--- src/rtl/uart_pkg.sv ---
// Shared types and helpers for the framed UART transmitter.
package uart_pkg;

  typedef enum logic [1:0] {PAR_NONE, PAR_EVEN, PAR_ODD} parity_e;

  typedef enum logic [2:0] {StIdle, StStart, StData, StParity, StStop} tx_state_e;

  // Bit times per frame: start + payload + optional parity + stop bits.
  function automatic int unsigned frame_len(input int unsigned data_w,
                                            input int unsigned parity,
                                            input int unsigned stop_bits);
    return 32'd1 + data_w + ((parity != 0) ? 32'd1 : 32'd0) + stop_bits;
  endfunction

endpackage

--- src/rtl/uart_sync_fifo.sv ---
// Synchronous first-word-fall-through FIFO; rd_data shows the head entry while non-empty.
module uart_sync_fifo #(
  parameter int unsigned DATA_W     = 8,
  parameter int unsigned FIFO_DEPTH = 4,
  localparam int unsigned PTR_W     = $clog2(FIFO_DEPTH),
  localparam int unsigned CNT_W     = PTR_W + 1
) (
  input  logic              clk,
  input  logic              rst,
  input  logic              push,
  input  logic              pop,
  input  logic [DATA_W-1:0] wr_data,
  output logic [DATA_W-1:0] rd_data,
  output logic              full,
  output logic              empty,
  output logic [CNT_W-1:0]  count
);

  logic [DATA_W-1:0] mem [FIFO_DEPTH];
  logic [PTR_W-1:0]  wr_ptr_q, rd_ptr_q;
  logic [CNT_W-1:0]  count_q;
  logic              do_push, do_pop;

  assign full    = (count_q == CNT_W'(FIFO_DEPTH));
  assign empty   = (count_q == '0);
  assign count   = count_q;
  assign rd_data = mem[rd_ptr_q];

  // A full FIFO refuses the push even when a pop frees a slot this cycle.
  assign do_push = push & ~full;
  assign do_pop  = pop & ~empty;

  always_ff @(posedge clk) begin
    if (rst) begin
      wr_ptr_q <= '0;
      rd_ptr_q <= '0;
      count_q  <= '0;
    end else begin
      if (do_push) wr_ptr_q <= wr_ptr_q + PTR_W'(1);
      if (do_pop)  rd_ptr_q <= rd_ptr_q + PTR_W'(1);
      unique case ({do_push, do_pop})
        2'b10:   count_q <= count_q + CNT_W'(1);
        2'b01:   count_q <= count_q - CNT_W'(1);
        default: count_q <= count_q;
      endcase
    end
  end

  always_ff @(posedge clk) begin
    if (do_push) mem[wr_ptr_q] <= wr_data;
  end

endmodule

--- src/rtl/uart_tx_framed.sv ---
// UART transmitter with configurable width, baud divider, parity and stop bits, fed by a
// small FIFO. tx is registered from the current state, so it trails the FSM by one cycle.
module uart_tx_framed
  import uart_pkg::*;
#(
  parameter int unsigned DATA_W       = 8,
  parameter int unsigned CLKS_PER_BIT = 4,
  parameter int unsigned PARITY       = 0,
  parameter int unsigned STOP_BITS    = 1,
  parameter int unsigned FIFO_DEPTH   = 4,
  localparam int unsigned CNT_W       = $clog2(FIFO_DEPTH) + 1
) (
  input  logic              clk,
  input  logic              rst,
  input  logic              in_valid,
  input  logic [DATA_W-1:0] in_data,
  output logic              in_ready,
  output logic              tx,
  output logic              busy,
  output logic [CNT_W-1:0]  fifo_cnt
);

  localparam int unsigned BAUD_W = $clog2(CLKS_PER_BIT + 1);
  localparam int unsigned IDX_W  = $clog2(DATA_W + 1);

  localparam logic [BAUD_W-1:0] BaudLast = BAUD_W'(CLKS_PER_BIT - 1);
  localparam logic [IDX_W-1:0]  DataLast = IDX_W'(DATA_W - 1);
  localparam logic [IDX_W-1:0]  StopLast = IDX_W'(STOP_BITS - 1);
  localparam parity_e           ParMode  = parity_e'(PARITY[1:0]);

  tx_state_e         state_q;
  logic [BAUD_W-1:0] baud_q;
  logic [IDX_W-1:0]  bit_idx_q;
  logic [DATA_W-1:0] shift_q;
  logic              par_bit_q;

  logic              fifo_full, fifo_empty, push, pop, baud_tc, frame_end, word_parity;
  logic [DATA_W-1:0] fifo_rd_data;

  assign in_ready = ~fifo_full;
  assign push     = in_valid & in_ready;
  assign baud_tc  = (baud_q == BaudLast);

  // Last cycle of the final stop bit: the next word may start without an idle gap.
  assign frame_end   = (state_q == StStop) & baud_tc & (bit_idx_q == StopLast);
  assign pop         = ~fifo_empty & ((state_q == StIdle) | frame_end);
  assign word_parity = (^fifo_rd_data) ^ (ParMode == PAR_ODD);

  // Both terms are registers and swap at the same edge on a pop, so busy stays high.
  assign busy = (state_q != StIdle) | ~fifo_empty;

  uart_sync_fifo #(
    .DATA_W    (DATA_W),
    .FIFO_DEPTH(FIFO_DEPTH)
  ) u_fifo (
    .clk    (clk),
    .rst    (rst),
    .push   (push),
    .pop    (pop),
    .wr_data(in_data),
    .rd_data(fifo_rd_data),
    .full   (fifo_full),
    .empty  (fifo_empty),
    .count  (fifo_cnt)
  );

  always_ff @(posedge clk) begin
    if (rst) begin
      state_q   <= StIdle;
      baud_q    <= '0;
      bit_idx_q <= '0;
      shift_q   <= '0;
      par_bit_q <= 1'b0;
      tx        <= 1'b1;
    end else begin
      if (state_q != StIdle) baud_q <= baud_tc ? '0 : baud_q + BAUD_W'(1);

      unique case (state_q)
        StIdle: begin
          tx        <= 1'b1;
          baud_q    <= '0;
          bit_idx_q <= '0;
          if (pop) begin
            shift_q   <= fifo_rd_data;
            par_bit_q <= word_parity;
            state_q   <= StStart;
          end
        end
        StStart: begin
          tx <= 1'b0;
          if (baud_tc) begin
            bit_idx_q <= '0;
            state_q   <= StData;
          end
        end
        StData: begin
          tx <= shift_q[0];
          if (baud_tc) begin
            shift_q <= shift_q >> 1;
            if (bit_idx_q == DataLast) begin
              bit_idx_q <= '0;
              state_q   <= (ParMode == PAR_NONE) ? StStop : StParity;
            end else begin
              bit_idx_q <= bit_idx_q + IDX_W'(1);
            end
          end
        end
        StParity: begin
          tx <= par_bit_q;
          if (baud_tc) begin
            bit_idx_q <= '0;
            state_q   <= StStop;
          end
        end
        StStop: begin
          tx <= 1'b1;
          if (baud_tc) begin
            if (bit_idx_q == StopLast) begin
              bit_idx_q <= '0;
              if (pop) begin
                shift_q   <= fifo_rd_data;
                par_bit_q <= word_parity;
                state_q   <= StStart;
              end else begin
                state_q <= StIdle;
              end
            end else begin
              bit_idx_q <= bit_idx_q + IDX_W'(1);
            end
          end
        end
        default: state_q <= StIdle;
      endcase
    end
  end

`ifndef SYNTHESIS
  a_idle_line_high: assert property (@(posedge clk) disable iff (rst)
    (state_q == StIdle) |-> tx);
  a_cnt_bounded: assert property (@(posedge clk) fifo_cnt <= CNT_W'(FIFO_DEPTH));
  c_full_with_pop: cover property (@(posedge clk) disable iff (rst) fifo_full && pop);
`endif

endmodule

--- config.mk ---
export PLATFORM = ihp-sg13g2
export DESIGN_NAME = uart_tx_framed
export DESIGN_NICKNAME = d
export VERILOG_FILES = /design/src/rtl/uart_pkg.sv /design/src/rtl/uart_sync_fifo.sv /design/src/rtl/uart_tx_framed.sv
export SDC_FILE = /design/constraint.sdc
export NUM_CORES = 1
export LEC_CHECK = 0
export ABC_AREA = 1
export BUFFER_PORTS_ARGS = -buffer_cell sg13g2_buf_2
export CAP_MARGIN = 20
export CELL_PAD_IN_SITES_DETAIL_PLACEMENT = 0
export CELL_PAD_IN_SITES_GLOBAL_PLACEMENT = 2
export CORE_MARGIN = 20
export CORE_UTILIZATION = 40
export CTS_CLUSTER_SIZE = 7
export DETAILED_ROUTE_END_ITERATION = 10
export GPL_ROUTABILITY_DRIVEN = 1
export HOLD_SLACK_MARGIN = 0.12
export PLACE_DENSITY_LB_ADDON = 0.08
export SLEW_MARGIN = 30
export SYNTH_ARGS = -nofsm -noshare
export SYNTH_HDL_FRONTEND = slang
export SYNTH_SLANG_ARGS = --single-unit
--- constraint.sdc ---
create_clock -name clk -period 1.2 [get_ports clk]
set_input_delay 0.12 -clock clk [delete_from_list [all_inputs] [get_ports clk]]
set_output_delay 0.12 -clock clk [all_outputs]
set_load 0.01 [all_outputs]
Word-level counts from Yosys, hierarchy flattened. Memory sizes are Yosys's and may differ from the RTL's. A register that Yosys moved wholly into a read port is not among the register bits. Cells that the tools add are included.

Register bits after elaboration: 27. Latch bits: 0. Bits in writable memories: 32. Memory bits (read-only): 0. Bits of input ports: 11. Output and inout bits: 6. Word-level logic and storage cells: 91. Memories kept: 1.

Add/sub/neg operators: 6. Multiply operators: 0. Div/mod/pow operators: 0. Order comparisons: 0. Equal/unequal tests: 17. Shifts and indexed selects: 0. Mux-type cells: 31. Bitwise operators: 10. Reduce and logical (&&, ||, !) cells: 17.

Memories: u_fifo.mem (depth 4, bits a word 8, read ports 1, clocked after memory_dff 1, wr ports 1, line uart_sync_fifo.sv:19) `logic [DATA_W-1:0] mem [FIFO_DEPTH];`.

Operators by type and width (number): $mux W8 (4); $mux W3 (8); $pmux W8 S3 (1); $mux W4 (5); $pmux W4 S4 (1); $pmux W3 S5 (1); $ne A2 B2 Y1 const B (5); $eq A3 B2 Y1 const B (3); $reduce_and A4 Y1 (2); $reduce_bool A4 Y1 (2); $reduce_xor A8 Y1 (1); $reduce_and A7 Y1 (1); $add A3 B1 Y3 const B (2); $and A1 B1 Y1 (6); $eq A3 B3 Y1 const B (2); $logic_not A3 Y1 (2); $mux W1 (6); $ne A2 B1 Y1 const B (3); $pmux W3 S2 (1); $reduce_bool A3 Y1 (2); $reduce_or A2 Y1 (3); $add A2 B1 Y2 const B (2); $add A4 B1 Y4 const B (1); $eq A4 B3 Y1 const B (1); 12 further kinds (16).

Longest topological paths before layout. Gate-level depths: netlist of the first run.

Depth after elaboration: 9. Gate-level depth with buffers: 13. Mapped depth without buffers: 12.

By module. Synthesis of the first run repeated with hierarchy kept, for this count alone.

Cell total of the unflattened synthesis: 382. Area, all modules: 5816.7 um^2.

By module, submodules not included: uart_sync_fifo (instances 1, cells each 217, area each 3496.0 um^2, seq. area each 2008.5 um^2); uart_tx_framed (instances 1, cells each 165, area each 2320.6 um^2, seq. area each 979.8 um^2).

Least setup slack after synthesis of the first run. Ideal clock, no wire load.

Kind: reg-to-reg. Start: reg u_fifo.count_q[0] (netlist: u_fifo.count[0]). End: mem u_fifo.mem[0][5]. Setup time: 0.128 ns. Arrival time: 0.941 ns. Setup slack: 0.131 ns. Stages on the path, launching flop included: 10. Buffers on the path: 2. Period minus slack after synthesis: 1.069 ns. Cell sequence: dfrbpq_1 -> nor2_2 -> nand2_1 -> nand2_1 -> inv_1 -> nand3_1 -> buf_2 -> buf_2 -> nand2_1 -> o21ai_1.

Cells in the longest elaborated chain, start to end: 6.

RTL lines: start: declaration (line uart_sync_fifo.sv:21) `logic [CNT_W-1:0] count_q;`; start signal: assignment (line uart_sync_fifo.sv:42) `2'b10: count_q <= count_q + CNT_W'(1);`; start signal: assignment (line uart_sync_fifo.sv:43) `2'b01: count_q <= count_q - CNT_W'(1);`; start signal: assignment (line uart_sync_fifo.sv:44) `default: count_q <= count_q;`; $eq A3 B3 Y1 (*) (line uart_sync_fifo.sv:24) `assign full = (count_q == CNT_W'(FIFO_DEPTH));`; $not A1 Y1 (*) (line uart_tx_framed.sv:40) `assign in_ready = ~fifo_full;`; named net in_ready (line uart_tx_framed.sv:17) `output logic in_ready,`; $and A1 B1 Y1 (line uart_tx_framed.sv:41) `assign push = in_valid & in_ready;`; $and A1 B1 Y1 (*) (line uart_sync_fifo.sv:30) `assign do_push = push & ~full;`; $mux W1 (*) (line uart_sync_fifo.sv:50) `if (do_push) mem[wr_ptr_q] <= wr_data;`; $mux W1 (implied by the code) (*) (line uart_sync_fifo.sv:50); end: declaration (line uart_sync_fifo.sv:19).

The timed path passes the listed nets; every way through them passes the cells marked *.

Final worst setup path of the first run.
Start: reg bit_idx_q[1]. End: reg shift_q[3].

Cells in the longest elaborated chain, start to end: 8. Elaborated cells between the ends (all ways): 10.

RTL lines: start: declaration (line uart_tx_framed.sv:33) `logic [IDX_W-1:0] bit_idx_q;`; start signal: assignment (line uart_tx_framed.sv:104) `bit_idx_q <= bit_idx_q + IDX_W'(1);`; start signal: assignment (line uart_tx_framed.sv:128) `bit_idx_q <= bit_idx_q + IDX_W'(1);`; $logic_not A4 Y1 (*) (line uart_tx_framed.sv:45, uart_tx_framed.sv:118); $and A1 B1 Y1 (line uart_tx_framed.sv:45) `assign frame_end = (state_q == StStop) & baud_tc & (bit_idx_q == StopLast);`; $or A1 B1 Y1 (line uart_tx_framed.sv:46) `assign pop = ~fifo_empty & ((state_q == StIdle) | frame_end);`; $and A1 B1 Y1 (line uart_tx_framed.sv:46); $mux W8 (3 in a row); $pmux W8 S3; end signal: assignment (line uart_tx_framed.sv:84) `shift_q <= fifo_rd_data;`; end signal: assignment (line uart_tx_framed.sv:99) `shift_q <= shift_q >> 1;`; end signal: assignment (line uart_tx_framed.sv:121) `shift_q <= fifo_rd_data;`; end: declaration (line uart_tx_framed.sv:34) `logic [DATA_W-1:0] shift_q;`.

Every way passes the cells marked *; elsewhere a longest branch is shown, timed or not. The select of a mux whose other input is x is not followed. A chain may end at the register's enable or synchronous reset.

==> summary.txt, run 1 <==
Run status
  • Status: complete, but fails checks
  • Failing checks: fanout limit

STA
  • Peak Freq: 0.8485 GHz
  • Relative slew slack: 92.47%
  • Final hold vios: 0
  • Worst Max-Slew Pin Slew: 0.1887 ns
  • # setup viols final: 0
  • Final min period: 1.179 ns
  • Hold slack: 0.1214 ns
  • Pins over their fanout limit: 1
  • Skew final: 0.008308 ns
  • RSZ-0062 raised after global routing: true
  • Final period util: 98.21%
  • Max Transition Viols Final: 0
  • Setup TNS: 0 ns

Synth
  • Unique cell type count in the Yosys netlist: 29
  • Syn Area/Cell: 15.02 um^2
  • Synth top area cells: dfrbpq_1 51%, nand2_1 13%, o21ai_1 7.5%
  • Post-Synthesis Cell Area: 5890 um^2
  • YS warnings: 1
  • Mapped Cells: 392
  • Flops & latches, synth: 61
  • Yosys top cell area share: 50.74%
  • Register area share after synthesis: 50.74%
  • Post-synth top area cell: dfrbpq_1

Placement
  • Port-buffer cells: 16
  • Placed cells: 497
  • GPL Wtd Cong: 0.4721
  • Post-DP HPWL: 7536 um

Route
  • Uppermost layer routed: Metal4
  • WL Metal3: 4169 um
  • Drt wl/cell: 18.25 um
  • Drt via density: 5.083
  • Initial drt markers: 87
  • Metal4 wire len: 142 um
  • Post-DRT Antenna Nets: 0
  • WL final: 9853 um
  • Drt pass-1 iters: 4
  • Detailed-route via count: 2745
  • # DRC: 0
  • Metal2 WL: 5541 um

Critical path
  • Cell Chain, Critical Path: nor2_2 -> nand3_1 -> o21ai_1 -> nand2_2 -> inv_4 -> a21oi_2 -> inv_8 -> buf_8 -> o21ai_1 -> a21oi_1
  • CP delay by family, top: compound AO/OA/AOI/OAI gates
  • CP Buf/Inv Count: 3
  • R2R depth: 10
  • Max incr delay on CP: 0.20 ns
  • CP max stage cell: dfrbpq_2
  • Critical path arrival: 1.37 ns
  • Critical-path maximum fanout: 8
  • Required @ worst endpoint: 1.39 ns
  • Worst setup path class: reg -> reg
  • Worst setup SP type: flip-flop
  • Crit path depth: 10
  • Crit path top cell by count: o21ai_1
  • Worst Setup End Kind: flip-flop

Floorplanning
  • Boundary pin count: 17
  • Die width: 161.3 um
  • Tapcell Cnt: 0
  • DIE HEIGHT: 161.3 um
  • Core area: 14170 um^2
  • Row count: 31
  • Initial Util: 41.55%
  • Total Die Area: 26030 um^2

Min path
  • Hold depth: 5
  • Worst hold path type: in -> reg

Cells and area
  • Final net count: 550
  • Commonest non-fill, non-tap cell in the layout: nand2_1
  • Share of layout cells above drive strength 1: 18.52%
  • Most frequent cells in the layout: 94 x nand2_1, 61 x tiehi, 57 x dfrbpq_1, 49 x o21ai_1, 38 x buf_1
  • Non-Filler Instances: 540
  • Layout area overhead: 27.51%
  • Fill count: 843
  • Antenna Cells: 0

Clock tree
  • Root Buffer: buf_4
  • Maximum root-to-sink buffer count: 2
  • Htree depth: 4
  • Clk Latency, worst-skew pair: 0.33 ns
  • CTS tree: built
  • Cts bufs inserted: 17
  • Worst-path clk slew: 0.03 ns
  • CTS sink count: 61

Pwr
  • Pwr per Cell Area: 1158 nW/um^2
  • Lkg Pwr: 452.6 nW
  • Total power: 0.008698 W
  • Peak supply drop: 12400 uV

Global route
  • Initial antenna violation count: 0
  • GRT Overall Usage: 5.450%
  • Vias in the first global route: 2819
  • First-pass GRT wire length: 16210 um
  • Grt ovf: 0
  • Largest net degree at the start of global routing: 17

Run
  • Max Cap Viol: 0
through the flow:
| step | cell area, um^2 | worst slack, ns | utilization, % |
|---|---|---|---|
| floorplan | 6325 | 0.1313 | - |
| global placement | 6672 | 0.03037 | 47.07 |
| detailed placement | 6672 | 0.02072 | 47.07 |
| CTS | 7258 | 0.004301 | 51.20 |
| global route | 7510 | -0.07095 | 52.98 |
| finish | 7510 | 0.02146 | 52.98 |
synthesized netlist by cell type:
master / count
buf_1: 1
dfrbpq_1: 61
a221oi_1: 3
inv_1: 31
mux2_1: 1
tiehi: 1
inv_4: 1
nor2b_1: 13
nand3_1: 19
and2_1: 1
nor4_1: 1
buf_16: 1
buf_8: 4
buf_4: 1
inv_2: 1
nor2_2: 5
xor2_1: 3
nand2_2: 8
and3_1: 1
nor3_1: 11
a21oi_1: 22
a22oi_1: 1
buf_2: 9
nor2_1: 26
xnor2_1: 7
nand2_1: 104
o21ai_1: 49
a21oi_2: 4
inv_8: 2
state kept, by name (all words and copies together), names as in the netlist, named ones only:
name / flops
shift_q: 8
u_fifo.rd_ptr_q: 2
baud_q: 3
par_bit_q: 1
u_fifo.count: 3
bit_idx_q: 4
u_fifo.mem: 32
u_fifo.wr_ptr_q: 2
state_q: 3
tx: 1
final cells by class:
class                      count  area, um^2  share of cell area [%]
clock inverter                 3       16.33                  0.2174
sequential                    61        2996                   39.89
tie                           61       442.7                   5.895
clock buffer                  17       391.9                   5.219
timing repair buffer          84       932.6                   12.42
multi-input combinational    279        2500                   33.29
inverter                      35       230.4                   3.068
path summary, 6_finish.rpt:
| check | from | endpoint | slack [ns] |
|---|---|---|---|
| worst max-delay path | bit_idx_q[1] | shift_q[3] | 0.02 |
| worst min register to register | baud_q[0] | baud_q[0] | 0.28 |
| worst min-delay path | in_valid | u_fifo.wr_ptr_q[0] | 0.12 |
| worst max register to register | bit_idx_q[1] | shift_q[3] | 0.02 |
kinds of logic (layout without fill, tap and decap cells):
| group | count (synthesis) | in the layout | share of synthesized area [%] |
|---|---|---|---|
| buffers and inverters | 51 | 139 | 7.917 |
| xor gates and xnor gates | 10 | 10 | 2.465 |
| other | 1 | 61 | 0.1232 |
| DFF | 61 | 61 | 50.74 |
| and+or+nand+nor | 189 | 189 | 25.60 |
| AOI/OAI and AO/OA | 79 | 79 | 12.85 |
| muxes | 1 | 1 | 0.3081 |
report_power, final:
group	switching [W]	internal [W]
registers	0.000281	0.00374
clock network	0.000576	0.00101
logic	0.00160	0.00149
tightest hold or removal path, stage by stage:
cell and delay [ns]:
buf_2 0.06, nand2_1 0.08, inv_2 0.06, nor2_1 0.06, nor3_1 0.03
what timing repair did:
item                       in CTS  in global routing
hold endpoints to repair       36                  0
setup endpoints to repair       1                 25
pin swaps                       2                 21
setup buffers                   2                 13
resized for setup               3                 32
hold buffers                    9                  0
layer usage:
metal,global-route usage [%],vias up
Metal4,0,0
Metal5,0,-
Metal3,8.842,26
Metal2,13.50,1167
Metal1,-,1552
(Power assumes the default switching activity.)
==> run 2, diff against run 1 <==
- CELL_PAD_IN_SITES_DETAIL_PLACEMENT: 0 -> 1
- CELL_PAD_IN_SITES_GLOBAL_PLACEMENT: 2 -> 1
- CORE_UTILIZATION: 40 -> 48
==> summary.txt, run 2 (synthesis gave the netlist of run 1 again) <==
Run status
  • Status: complete, but fails checks (unchanged)
  • Failing checks: fanout limit (unchanged)

Cells and area
  • Number of flip-flops in the largest register: 32 (unchanged)
  • Final core occ: 63.84% (was 52.98%)
  • Antenna Cells: 0 (unchanged)
  • Commonest non-fill, non-tap cell in the layout: nand2_1 (unchanged)
  • Biggest regs: u_fifo.mem x32, shift_q x8, bit_idx_q x4 (unchanged)
  • Share of layout cells above drive strength 1: 17.04% (was 18.52%)
  • Most frequent cells in the layout: 100 x nand2_1, 61 x tiehi, 53 x dfrbpq_1, 49 x o21ai_1, 40 x buf_1 (was 94 x nand2_1, 61 x tiehi, 57 x dfrbpq_1, 49 x o21ai_1, 38 x buf_1)
  • Layout area overhead: 26.65% (was 27.51%)
  • Largest register by flop count: u_fifo.mem (unchanged)
  • Final net count: 550 (unchanged)

Route
  • WL final: 11070 um (was 9853 um)
  • Detailed-route via count: 2864 (was 2745)
  • # DRC: 0 (unchanged)
  • Post-DRT Antenna Nets: 0 (unchanged)
  • Drt wl/cell: 20.51 um (was 18.25 um)
  • Drt via density: 5.304 (was 5.083)
  • Initial drt markers: 103 (was 87)
  • Drt pass-1 iters: 6 (was 4)

Placement
  • Post-DP HPWL: 8201 um (was 7536 um)
  • Port-buffer cells: 16 (unchanged)
  • Pre-CTS WS: -0.06375 ns (was 0.02072 ns)
  • GPL Wtd Cong: 0.4796 (was 0.4721)

Min path
  • Worst hold path type: reg -> reg (was in -> reg)

Run
  • Max Cap Viol: 0 (unchanged)

STA
  • Worst Max-Slew Pin Slew: 0.2043 ns (was 0.1887 ns)
  • # setup viols final: 0 (unchanged)
  • Final min period: 1.162 ns (was 1.179 ns)
  • Setup TNS: 0 ns (unchanged)
  • Peak Freq: 0.8605 GHz (was 0.8485 GHz)
  • Final period util: 96.84% (was 98.21%)
  • Final hold vios: 0 (unchanged)
  • Max Transition Viols Final: 0 (unchanged)
  • Skew final: 0.005356 ns (was 0.008308 ns)
  • Pins over their fanout limit: 1 (unchanged)
  • Relative slew slack: 91.85% (was 92.47%)
  • RSZ-0062 raised after global routing: true (unchanged)
  • Final critical-path setup slack: 0.03787 ns (was 0.02146 ns)

Global route
  • Largest net degree at the start of global routing: 17 (unchanged)
  • Initial antenna violation count: 0 (unchanged)
  • First-pass GRT wire length: 17710 um (was 16210 um)
  • GRT Overall Usage: 6.994% (was 5.450%)
  • Grt ovf: 0 (unchanged)
  • Vias in the first global route: 2954 (was 2819)

Clock tree
  • Clk Latency, worst-skew pair: 0.33 ns (about the same)
  • Maximum root-to-sink buffer count: 2 (unchanged)
  • Htree depth: 4 (unchanged)
  • CTS tree: built (unchanged)
  • Root Buffer: buf_4 (unchanged)
  • Worst-path clk slew: 0.03 ns (about the same)
  • CTS sink count: 61 (unchanged)
  • Cts bufs inserted: 17 (unchanged)

Pwr
  • Peak supply drop: 39390 uV (was 12400 uV)
  • Lkg Pwr: 248.2 nW (was 452.6 nW)
  • Total power: 0.008698 W (about the same)
  • Pwr per Cell Area: 1166 nW/um^2 (was 1158 nW/um^2)

Critical path
  • Required @ worst endpoint: 1.40 ns (was 1.39 ns)
  • Worst setup SP type: flip-flop (unchanged)
  • Critical path arrival: 1.36 ns (was 1.37 ns)
  • Critical-path maximum fanout: 8 (unchanged)
  • Worst setup path class: reg -> reg (unchanged)
  • Worst Setup End Kind: flip-flop (unchanged)

Floorplanning
  • Initial Util: 50.40% (was 41.55%)
  • Die width: 150.8 um (was 161.3 um)
  • Total Die Area: 22730 um^2 (was 26030 um^2)
  • Boundary pin count: 17 (unchanged)
  • Tapcell Cnt: 0 (unchanged)
  • DIE HEIGHT: 150.8 um (was 161.3 um)
  • Core area: 11680 um^2 (was 14170 um^2)
  • Row count: 28 (was 31)
-- run 2: cell types whose count changed in the layout (fill, tap and decap cells not counted), moves of 2 or more --
cell      previous run  this run
nand2_1             94       100
nand2_2             18        12
dfrbpq_1            57        53
dfrbpq_2             4         8
buf_8               24        21
buf_1               38        40
inv_1               30        32
inv_2                5         3
nor2b_1             11        13
nor2b_2              2         0
-- run 2: final cells by class --
| class | instances | area (um^2) |
|---|---|---|
| fillers | 813 | 4226 |
| flip-flops and latches | 61 | 3003 |
| multi-input cells | 279 | 2480 |
| repair buffers | 84 | 898.1 |
| tie cells | 61 | 442.7 |
| clock buffers | 17 | 391.9 |
| inverters | 35 | 226.8 |
| clock inverters | 3 | 16.33 |
-- run 2: worst paths after layout --
path,slack (ns),start,cells past startpoint,to
worst max-delay path,0.04,baud_q[0],11,shift_q[5]
worst min-delay path,0.28,u_fifo.rd_ptr_q[1],1,u_fifo.rd_ptr_q[1]
worst max register to register,0.04,baud_q[0],11,shift_q[5]
worst min register to register,0.28,u_fifo.rd_ptr_q[1],1,u_fifo.rd_ptr_q[1]
-- run 2: report_power, final --
| group | switching, W | total (W) | internal, W |
|---|---|---|---|
| Clock | 0.000580 | 0.00159 | 0.00101 |
| Combinational | 0.00164 | 0.00307 | 0.00143 |
| Sequential | 0.000289 | 0.00404 | 0.00375 |
| Total | 0.00250 | 0.00870 | 0.00619 |
-- run 2: critical path, cell delays in order, from the launching register on --
cell and delay, ns:
dfrbpq_2 0.20, nand2_2 0.06, nor2_2 0.08, inv_2 0.04, o21ai_1 0.16, nand2_2 0.12
inv_4 0.06, a21oi_2 0.06, inv_8 0.05, buf_16 0.07, o21ai_1 0.07, a21oi_2 0.08
-- run 2: layer usage --
| layer | wire length [um] | track usage (%) | part of all wire [%] | vias to the layer above |
|---|---|---|---|---|
| Metal4 | 232 | 0 | 2.1 | 0 |
| Metal5 | 0 | 0 | 0 | - |
| Metal1 | - | - | - | 1556 |
| Metal3 | 4255 | 9.850 | 38 | 36 |
| Metal2 | 6585 | 19.25 | 59 | 1272 |
-- run 2: timing repair --
item                                   4_1_cts  5_1_grt
setup buffers                                5       14
pin swaps                                    5       16
setup endpoints to repair                    3       34
cloned                                       0        0
gates resized for setup                      5       25
hold buffers                                10        0
endpoints found under the hold margin       39        0
-- run 2: per-stage QoR --
stage                     instances  area [um^2]  hold slack [ns]
after floorplan                 452         6325           0.2340
after global placement          491         6595           0.2699
after detailed placement        491         6595           0.2777
after CTS                       526         7225           0.2853
after global routing            540         7459           0.3034
final                           540         7459           0.2820
==> run 3, diff against run 2 <==
- CELL_PAD_IN_SITES_DETAIL_PLACEMENT: 1 -> unset
- CELL_PAD_IN_SITES_GLOBAL_PLACEMENT: 1 -> unset
- CORE_MARGIN: 20 -> 35
- CORE_UTILIZATION: 48 -> 36
==> summary.txt, run 3 (synthesis gave the netlist of run 1 again) <==
STA
  • Max Transition Viols Final: 0 (unchanged)
  • Final hold vios: 0 (unchanged)
  • Relative slew slack: 92.00% (was 91.85%)
  • # setup viols final: 0 (unchanged)
  • RSZ-0062 raised after global routing: true (unchanged)
  • Hold slack: 0.2839 ns (was 0.2820 ns)
  • Final min period: 1.172 ns (was 1.162 ns)
  • Skew final: 0.003980 ns (was 0.005356 ns)
  • Peak Freq: 0.8532 GHz (was 0.8605 GHz)
  • Final period util: 97.67% (was 96.84%)
  • Worst Max-Slew Pin Slew: 0.2007 ns (was 0.2043 ns)
  • Pins over their fanout limit: 1 (unchanged)
  • Final critical-path setup slack: 0.02793 ns (was 0.03787 ns)
  • Setup TNS: 0 ns (unchanged)

Cells and area
  • Number of flip-flops in the largest register: 32 (unchanged)
  • Most frequent cells in the layout: 101 x nand2_1, 61 x tiehi, 57 x dfrbpq_1, 49 x o21ai_1, 41 x buf_1 (was 100 x nand2_1, 61 x tiehi, 53 x dfrbpq_1, 49 x o21ai_1, 40 x buf_1)
  • Final net count: 551 (was 550)
  • Antenna Cells: 0 (unchanged)
  • Commonest non-fill, non-tap cell in the layout: nand2_1 (unchanged)
  • Layout area overhead: 25.72% (was 26.65%)
  • Biggest regs: u_fifo.mem x32, shift_q x8, bit_idx_q x4 (unchanged)
  • Share of layout cells above drive strength 1: 16.08% (was 17.04%)
  • Largest register by flop count: u_fifo.mem (unchanged)

Pwr
  • Total power: 0.008487 W (was 0.008698 W)
  • Pwr per Cell Area: 1146 nW/um^2 (was 1166 nW/um^2)
  • Lkg Pwr: 562.2 nW (was 248.2 nW)
  • Peak supply drop: 9269 uV (was 39390 uV)

Route
  • WL final: 10040 um (was 11070 um)
  • Initial drt markers: 99 (was 103)
  • Drt wl/cell: 18.56 um (was 20.51 um)
  • Drt via density: 5.037 (was 5.304)
  • Detailed-route via count: 2725 (was 2864)
  • Post-DRT Antenna Nets: 0 (unchanged)
  • # DRC: 0 (unchanged)
  • Drt pass-1 iters: 4 (was 6)

Global route
  • First-pass GRT wire length: 15960 um (was 17710 um)
  • Initial antenna violation count: 0 (unchanged)
  • Largest net degree at the start of global routing: 17 (unchanged)
  • Vias in the first global route: 2760 (was 2954)
  • Grt ovf: 0 (unchanged)
  • GRT Overall Usage: 3.533% (was 6.994%)

Placement
  • GPL Wtd Cong: 0.4684 (was 0.4796)
  • Pre-CTS WS: -0.05164 ns (was -0.06375 ns)
  • Port-buffer cells: 16 (unchanged)
  • Post-DP HPWL: 7674 um (was 8201 um)

Floorplanning
  • Tapcell Cnt: 0 (unchanged)
  • DIE HEIGHT: 197.9 um (was 150.8 um)
  • Initial Util: 36.98% (was 50.40%)
  • Core area: 15930 um^2 (was 11680 um^2)
  • Die width: 197.9 um (was 150.8 um)
  • Total Die Area: 39170 um^2 (was 22730 um^2)
  • Boundary pin count: 17 (unchanged)
  • Row count: 33 (was 28)

Clock tree
  • Maximum root-to-sink buffer count: 2 (unchanged)
  • CTS tree: built (unchanged)
  • Htree depth: 4 (unchanged)
  • Cts bufs inserted: 17 (unchanged)
  • Clk Latency, worst-skew pair: 0.33 ns (about the same)
  • Root Buffer: buf_4 (unchanged)
  • Worst-path clk slew: 0.03 ns (about the same)
  • CTS sink count: 61 (unchanged)

Run status
  • Failing checks: fanout limit (unchanged)
  • Status: complete, but fails checks (unchanged)

Critical path
  • Worst setup SP type: flip-flop (unchanged)
  • Critical-path maximum fanout: 5 (was 8)
  • Critical path arrival: 1.38 ns (was 1.36 ns)
  • Required @ worst endpoint: 1.41 ns (was 1.40 ns)
  • Worst setup path class: reg -> reg (unchanged)
  • Worst Setup End Kind: flip-flop (unchanged)

Min path
  • Worst hold path type: reg -> reg (unchanged)

Run
  • Max Cap Viol: 0 (unchanged)
==> run 3: cell count changes in the layout (fill, tap and decap cells not counted), moves of 2 or more <==
| cell | change |
|---|---|
| buf_2 | +2 |
| buf_4 | +2 |
| buf_8 | -4 |
| dfrbpq_1 | +4 |
| dfrbpq_2 | -4 |
==> run 3: critical path: stages, from the launching register on <==
cell and delay [ns]:
dfrbpq_1 0.21, nand2_2 0.06, nor2_2 0.07, inv_2 0.04, o21ai_1 0.15, nand2_2 0.13, inv_4 0.06, a21oi_2 0.06
inv_8 0.05, buf_1 0.08, o21ai_1 0.07, a21oi_2 0.06
==> run 3: what timing repair did <==
item,in CTS,in global routing
setup buffers,0,14
pin swaps,0,11
hold buffers,10,0
resized for setup,2,21
endpoints found under the hold margin,40,0
endpoints found under the setup margin,2,22
==> run 3: worst paths after layout <==
path	end	slack [ns]	cells after the start	from
max	shift_q[0]	0.03	11	baud_q[0]
min	baud_q[2]	0.28	2	baud_q[2]
max reg2reg	shift_q[0]	0.03	11	baud_q[0]
min reg2reg	baud_q[2]	0.28	2	baud_q[2]
==> run 3: through the flow <==
stage                     instances  cell area, um^2  utilization [%]
after floorplan                 452             6325                -
after global placement          498             6653            41.77
after detailed placement        498             6653            41.77
after CTS                       528             7238            45.44
after global routing            541             7405            46.49
final                           541             7405            46.49
==> run 3: cell type report <==
class / instances / area, um^2
fill: 1010 / 8522
sequential: 61 / 2996
multi-input combinational: 279 / 2473
timing repair buffer: 85 / 858.2
tie: 61 / 442.7
clock buffer: 17 / 391.9
inverter: 35 / 226.8
clock inverter: 3 / 16.33
==> run 3: where the power goes <==
group / total [W] / internal [W] / switching [W]
combinational: 0.00288 / 0.00135 / 0.00153
clock: 0.00159 / 0.00101 / 0.000577
sequential: 0.00402 / 0.00374 / 0.000277
==> run 3: metal layers <==
layer | wire length, um | GRT usage (%) | part of all wire, % | vias up
Metal3 | 4210 | 5.796 | 42 | 20
Metal1 | - | - | - | 1552
Metal2 | 5707 | 8.613 | 57 | 1153
Metal5 | 0 | 0 | 0 | -
Metal4 | 122 | 0 | 1.2 | 0
